`src/rtl/mips_cpu_multdiv.sv`:
```
`default_nettype none
// ============================================================================
//  Module   : mips_cpu_multdiv
//  Purpose  : Multi-cycle MULT/MULTU/DIV/DIVU/MTHI/MTLO unit owning HI/LO.
//  Revision : 1.0 - initial release
// ============================================================================
module mips_cpu_multdiv #(
    parameter int WIDTH = 32
) (
    input  logic             clk,
    input  logic             reset,
    input  logic             start,
    input  logic [2:0]       op,
    input  logic [WIDTH-1:0] a,
    input  logic [WIDTH-1:0] b,
    output logic             busy,
    output logic             done,
    output logic [WIDTH-1:0] hi,
    output logic [WIDTH-1:0] lo
);

    localparam int CW = $clog2(WIDTH + 1);

    localparam logic [2:0] c_OP_MULT  = 3'd0;
    localparam logic [2:0] c_OP_MULTU = 3'd1;
    localparam logic [2:0] c_OP_DIV   = 3'd2;
    localparam logic [2:0] c_OP_DIVU  = 3'd3;
    localparam logic [2:0] c_OP_MTHI  = 3'd4;
    localparam logic [2:0] c_OP_MTLO  = 3'd5;

    typedef enum logic [1:0] {
        S_IDLE = 2'd0,
        S_MUL  = 2'd1,
        S_DIV  = 2'd2,
        S_FIX  = 2'd3
    } state_t;

    state_t           r_state;
    state_t           w_next;

    logic [WIDTH-1:0] r_hi;
    logic [WIDTH-1:0] r_lo;
    logic             r_done;
    logic [WIDTH-1:0] r_x;
    logic [WIDTH-1:0] r_y;
    logic             r_signed;
    logic             r_div0;
    logic [WIDTH-1:0] r_rem;
    logic [WIDTH-1:0] r_quo;
    logic [WIDTH-1:0] r_dvs;
    logic             r_sign_q;
    logic             r_sign_r;
    logic [CW-1:0]    r_cnt;

    logic             w_accept;
    logic             w_is_mul;
    logic             w_is_div;
    logic             w_b_zero;
    logic             w_sdiv;
    logic [WIDTH-1:0] w_abs_a;
    logic [WIDTH-1:0] w_abs_b;

    logic [2*WIDTH-1:0] w_ext_x;
    logic [2*WIDTH-1:0] w_ext_y;
    logic [2*WIDTH-1:0] w_prod;

    logic [WIDTH:0]   w_shift;
    logic             w_ge;
    logic [WIDTH-1:0] w_diff;

    assign w_accept = start && (r_state == S_IDLE);
    assign w_is_mul = (op == c_OP_MULT) || (op == c_OP_MULTU);
    assign w_is_div = (op == c_OP_DIV)  || (op == c_OP_DIVU);
    assign w_b_zero = (b == '0);
    assign w_sdiv   = (op == c_OP_DIV);
    assign w_abs_a  = (w_sdiv && a[WIDTH-1]) ? -a : a;
    assign w_abs_b  = (w_sdiv && b[WIDTH-1]) ? -b : b;

    // Sign-extending to double width lets one unsigned multiply serve both MULT and MULTU.
    assign w_ext_x  = {{WIDTH{r_signed & r_x[WIDTH-1]}}, r_x};
    assign w_ext_y  = {{WIDTH{r_signed & r_y[WIDTH-1]}}, r_y};
    assign w_prod   = w_ext_x * w_ext_y;

    // Restoring step: the shifted remainder needs one extra bit before the compare.
    assign w_shift  = {r_rem, r_quo[WIDTH-1]};
    assign w_ge     = (w_shift >= {1'b0, r_dvs});
    assign w_diff   = w_shift[WIDTH-1:0] - r_dvs;

    always_ff @(posedge clk) begin
        if (reset) begin
            r_state <= S_IDLE;
        end else begin
            r_state <= w_next;
        end
    end

    always_comb begin
        w_next = r_state;
        case (r_state)
            S_IDLE: begin
                if (w_accept) begin
                    if (w_is_mul || (w_is_div && w_b_zero)) begin
                        w_next = S_MUL;
                    end else if (w_is_div) begin
                        w_next = S_DIV;
                    end
                end
            end
            S_MUL:   w_next = S_IDLE;
            S_DIV:   if (r_cnt == CW'(WIDTH - 1)) w_next = S_FIX;
            S_FIX:   w_next = S_IDLE;
            default: w_next = S_IDLE;
        endcase
    end

    always_ff @(posedge clk) begin
        if (reset) begin
            r_hi     <= '0;
            r_lo     <= '0;
            r_done   <= 1'b0;
            r_x      <= '0;
            r_y      <= '0;
            r_signed <= 1'b0;
            r_div0   <= 1'b0;
            r_rem    <= '0;
            r_quo    <= '0;
            r_dvs    <= '0;
            r_sign_q <= 1'b0;
            r_sign_r <= 1'b0;
            r_cnt    <= '0;
        end else begin
            r_done <= 1'b0;
            case (r_state)
                S_IDLE: begin
                    if (w_accept) begin
                        case (op)
                            c_OP_MTHI: r_hi <= a;
                            c_OP_MTLO: r_lo <= a;
                            c_OP_MULT, c_OP_MULTU: begin
                                r_x      <= a;
                                r_y      <= b;
                                r_signed <= (op == c_OP_MULT);
                                r_div0   <= 1'b0;
                            end
                            c_OP_DIV, c_OP_DIVU: begin
                                if (w_b_zero) begin
                                    r_x    <= a;
                                    r_div0 <= 1'b1;
                                end else begin
                                    r_quo    <= w_abs_a;
                                    r_dvs    <= w_abs_b;
                                    r_rem    <= '0;
                                    r_cnt    <= '0;
                                    r_sign_q <= w_sdiv & (a[WIDTH-1] ^ b[WIDTH-1]);
                                    r_sign_r <= w_sdiv & a[WIDTH-1];
                                end
                            end
                            default: ;
                        endcase
                    end
                end
                S_MUL: begin
                    if (r_div0) begin
                        r_hi <= r_x;
                        r_lo <= '1;
                    end else begin
                        {r_hi, r_lo} <= w_prod;
                    end
                    r_done <= 1'b1;
                end
                S_DIV: begin
                    r_rem <= w_ge ? w_diff : w_shift[WIDTH-1:0];
                    r_quo <= {r_quo[WIDTH-2:0], w_ge};
                    r_cnt <= r_cnt + 1'b1;
                end
                S_FIX: begin
                    r_lo   <= r_sign_q ? -r_quo : r_quo;
                    r_hi   <= r_sign_r ? -r_rem : r_rem;
                    r_done <= 1'b1;
                end
                default: ;
            endcase
        end
    end

    assign busy = (r_state != S_IDLE);
    assign done = r_done;
    assign hi   = r_hi;
    assign lo   = r_lo;

endmodule
`default_nettype wire

```
`config.mk`:
```
export PLATFORM = ihp-sg13g2
export DESIGN_NAME = mips_cpu_multdiv
export DESIGN_NICKNAME = d
export VERILOG_FILES = /design/src/rtl/mips_cpu_multdiv.sv
export SDC_FILE = /design/constraint.sdc
export NUM_CORES = 2
export LEC_CHECK = 0
export CORE_ASPECT_RATIO = 2
export CORE_UTILIZATION = 50
export CTS_CLUSTER_SIZE = 7
export DETAILED_ROUTE_END_ITERATION = 12
export DONT_BUFFER_PORTS = 1
export GPL_ROUTABILITY_DRIVEN = 0
export PLACE_DENSITY_LB_ADDON = 0.05
export SLEW_MARGIN = 25
export SYNTH_ARGS = -nofsm -noshare
export SYNTH_HDL_FRONTEND = slang
export SYNTH_SLANG_ARGS = --single-unit
```
`constraint.sdc`:
```
create_clock -name clk -period 5.8 [get_ports clk]
set_input_delay 0.29 -clock clk [delete_from_list [all_inputs] [get_ports clk]]
set_output_delay 0.29 -clock clk [all_outputs]
set_load 0.1 [all_outputs]
```
==> impl_metrics.ini <==
[route]
wire_per_inst_um = 26.2
highest_layer = Metal5
metal2Wirelength_mm = 207
dr_wl_metal4_mm = 58.7
routed_wl_mm = 390
vias_per_cell = 6.00
wl_metal3_mm = 124
ant_nets = 0
drt_iter0_drc = 7787
route.detailed.drc = 0
vias = 89100
firstDrtPassIters = 5

[sta]
min_period_ns = 6.27
drv_fanout = 0
fin_ws_ns = -0.466
max_freq_mhz = 160
max_slew_margin_pct = 65.7
setup_viol = 19
drv_slew = 0
worstMarginPinSlew_ns = 0.860
rsz0062_at_grt = yes
hold_violations = 0
finalCritPeriodShare_pct = 108
finClkSkew_ns = 0.0122
finalSetupTns_ns = -4.61

[clock_tree]
htreeDepth = 3
clock_sinks = 237
postCtsHoldBufs = 0
numCtsBuffers = 43
cts_tree = done
cts-root-buf = buf_16
clk_latency_ns = 0.28
clk_pin_slew_ns = 0.03
cts_buffer_depth = 3

[synthesis]
avgSynthCellArea_um2 = 11.0
synth_area_leader_cell = xnor2_1
synth_top_area_share_pct = 20.0
postSynthCellCount = 11800
ys_ff_latch = 237
synth_area_leaders = xnor2_1, nand2_1, dfrbpq_1
synth_warnings = 1
synth_cell_types = 41
synth_seq_area_share_pct = 8.97
synth_area_mm2 = 0.129

[pwr]
power_leakage_uw = 6.98
p_switching_uw = 1520
power_frac_clock_pct = 32.6
ir_worst_vdd_uv = 3480
comb_power_share_pct = 24.7
p_int_uw = 4110
p_sw_share_pct = 27.0
p_seq_share_pct = 42.7
power.density_mw_per_mm2 = 36.0

[worst_setup_path]
cpMostUsedCell = buf_2
reg2reg_slack_ns = -0.47
cpPeakStageDelay_ns = 0.28
crit_path_top_delay_cell = or4_1
path_buf_inv = 11
cp.depth = 46
crit_path_start_kind = flop
critPathMaxFanout = 6
crit_start = r_x[19]$_SDFFE_PP0P_
rr_worst_depth = 46
r2r_start = r_x[19]$_SDFFE_PP0P_
crit_family = compound AO/OA/AOI/OAI gates
crit_path_end_kind = flop
cp.arrival_ns = 6.42
timing_worst_setup_path_type = flop to flop
endpoint = hi[25]$_SDFFE_PP0P_
crit_required_ns = 5.96
r2r_end = hi[25]$_SDFFE_PP0P_

[cells_and_area]
layout_commonest_cell = buf_1
final_util_pct = 60.9
regArea_mm2 = 0.0117
drive_gt1_share_pct = 7.72
nets = 14900
syn_to_final_growth_pct = 20.8
final_cell_mix = buf_1, nand2_1, xnor2_1
fillers = 15400
multi_input_area_mm2 = 0.102

[global_route]
antenna_found_initial = 5
grt_pass1_vias = 77800
grt_usage_pct = 16.4
grt_start_max_net_pins = 185
grt_pass1_wl_mm = 571
grt.overflow.total = 0

[floorplan]
ioPinCount = 136
fp.coreArea_mm2 = 0.257
die_w_um = 395
start_util_pct = 50.5
n_tap_cell = 0
rows = 189
fp.dieH_um = 755
dieArea_mm2 = 0.298

[min_path]
hp-class = input pin to flop

[place]
io_buffers = 0
dp_hpwl_mm = 336

[run_status]
outcome = finished with violations
violations = negative setup slack

[job]
cap_violations = 0
[flip-flops by register name, summed over array words and instances, names as in the netlist, 6 cells and up]
register and flops:
hi 32, lo 32, r_dvs 32, r_quo 32
r_rem 32, r_x 32, r_y 32, r_cnt 6
[how the worst min path moves through the flow]
stage / start / endpoint / slack (ns) / cells after the start
final: reset / r_dvs[29]$_SDFFE_PP0P_ / 0.1 / 1
after CTS: b[24] / r_y[24]$_SDFFE_PP0P_ / 0.08 / 2
after floorplan: r_rem[19]$_SDFFE_PP0P_ / r_rem[19]$_SDFFE_PP0P_ / 0.27 / 2
after global placement: r_rem[19]$_SDFFE_PP0P_ / r_rem[19]$_SDFFE_PP0P_ / 0.30 / 2
after detailed placement: r_rem[19]$_SDFFE_PP0P_ / r_rem[19]$_SDFFE_PP0P_ / 0.30 / 2
after global routing: reset / r_dvs[29]$_SDFFE_PP0P_ / 0.08 / 1
[metal layers]
metal	up-vias	GRT usage, %
Metal1	44300	-
Metal2	39500	45.6
Metal3	5179	18.7
Metal4	40	4.25
Metal5	-	0
[cell type report]
| class | instances | share of cell area [%] |
|---|---|---|
| inverters | 286 | 0.999 |
| flip-flops and latches | 237 | 7.46 |
| repair buffers | 4202 | 23.9 |
| multi-input cells | 9818 | 65.0 |
| diodes | 15 | 0.0522 |
| clock inverters | 1 | 0.00348 |
| clock buffers | 49 | 1.42 |
| tie cells | 237 | 1.10 |
[power groups by stage]
stage	registers (µW)	logic [µW]	clock network, µW
floorplan	2380	914	0
global route	2410	1510	1890
detailed placement	2420	1290	0
global placement	2420	1260	0
CTS	2410	1340	1830
finish	2410	1390	1840
[cells by family after synthesis]
kind of cell	count (synthesis)	share of synthesized area, %
xor gates and xnor gates	2383	26.7
other	1	0.00561
muxes	49	0.687
and+or+nand+nor	4757	30.4
DFF	237	8.97
buffers and inverters	1762	13.2
AOI/OAI and AO/OA	2629	20.0
[metrics by stage]
step | hold WS [ns] | setup slack, ns | total power (µW) | cell area, µm² | instances
floorplan | 0.273 | 0.537 | 3300 | 131000 | 12100
global placement | 0.300 | -0.483 | 3680 | 149000 | 14400
detailed placement | 0.298 | -0.746 | 3710 | 149000 | 14400
CTS | 0.0808 | -0.312 | 5580 | 154000 | 14700
global route | 0.0765 | -0.879 | 5820 | 156000 | 14800
finish | 0.0972 | -0.466 | 5630 | 156000 | 14800
[repair_timing]
item | 4_1_cts | 5_1_grt
pin swaps | 251 | 360
gates resized for setup | 221 | 221
setup endpoints to repair | 27 | 64
setup buffers | 220 | 154
[synthesized netlist by cell type (all sizes together)]
| library cell | number |
|---|---|
| a221oi | 120 |
| nand3 | 205 |
| and2 | 293 |
| nor2b | 180 |
| nand3b | 35 |
| tiehi | 1 |
| nor3 | 177 |
| or4 | 11 |
| a21o | 240 |
| nand4 | 209 |
| mux2 | 49 |
| nor4 | 22 |
| and4 | 29 |
| nand2 | 2110 |
| nor2 | 815 |
| dlygate4sd2 | 1 |
| or3 | 92 |
| buf | 1475 |
| inv | 286 |
| a22oi | 252 |
| o21ai | 1187 |
| or2 | 246 |
| and3 | 61 |
| dfrbpq | 237 |
| xor2 | 602 |
| nand2b | 272 |
| xnor2 | 1781 |
| a21oi | 830 |
No activity file was read; power rests on OpenSTA's default activity.
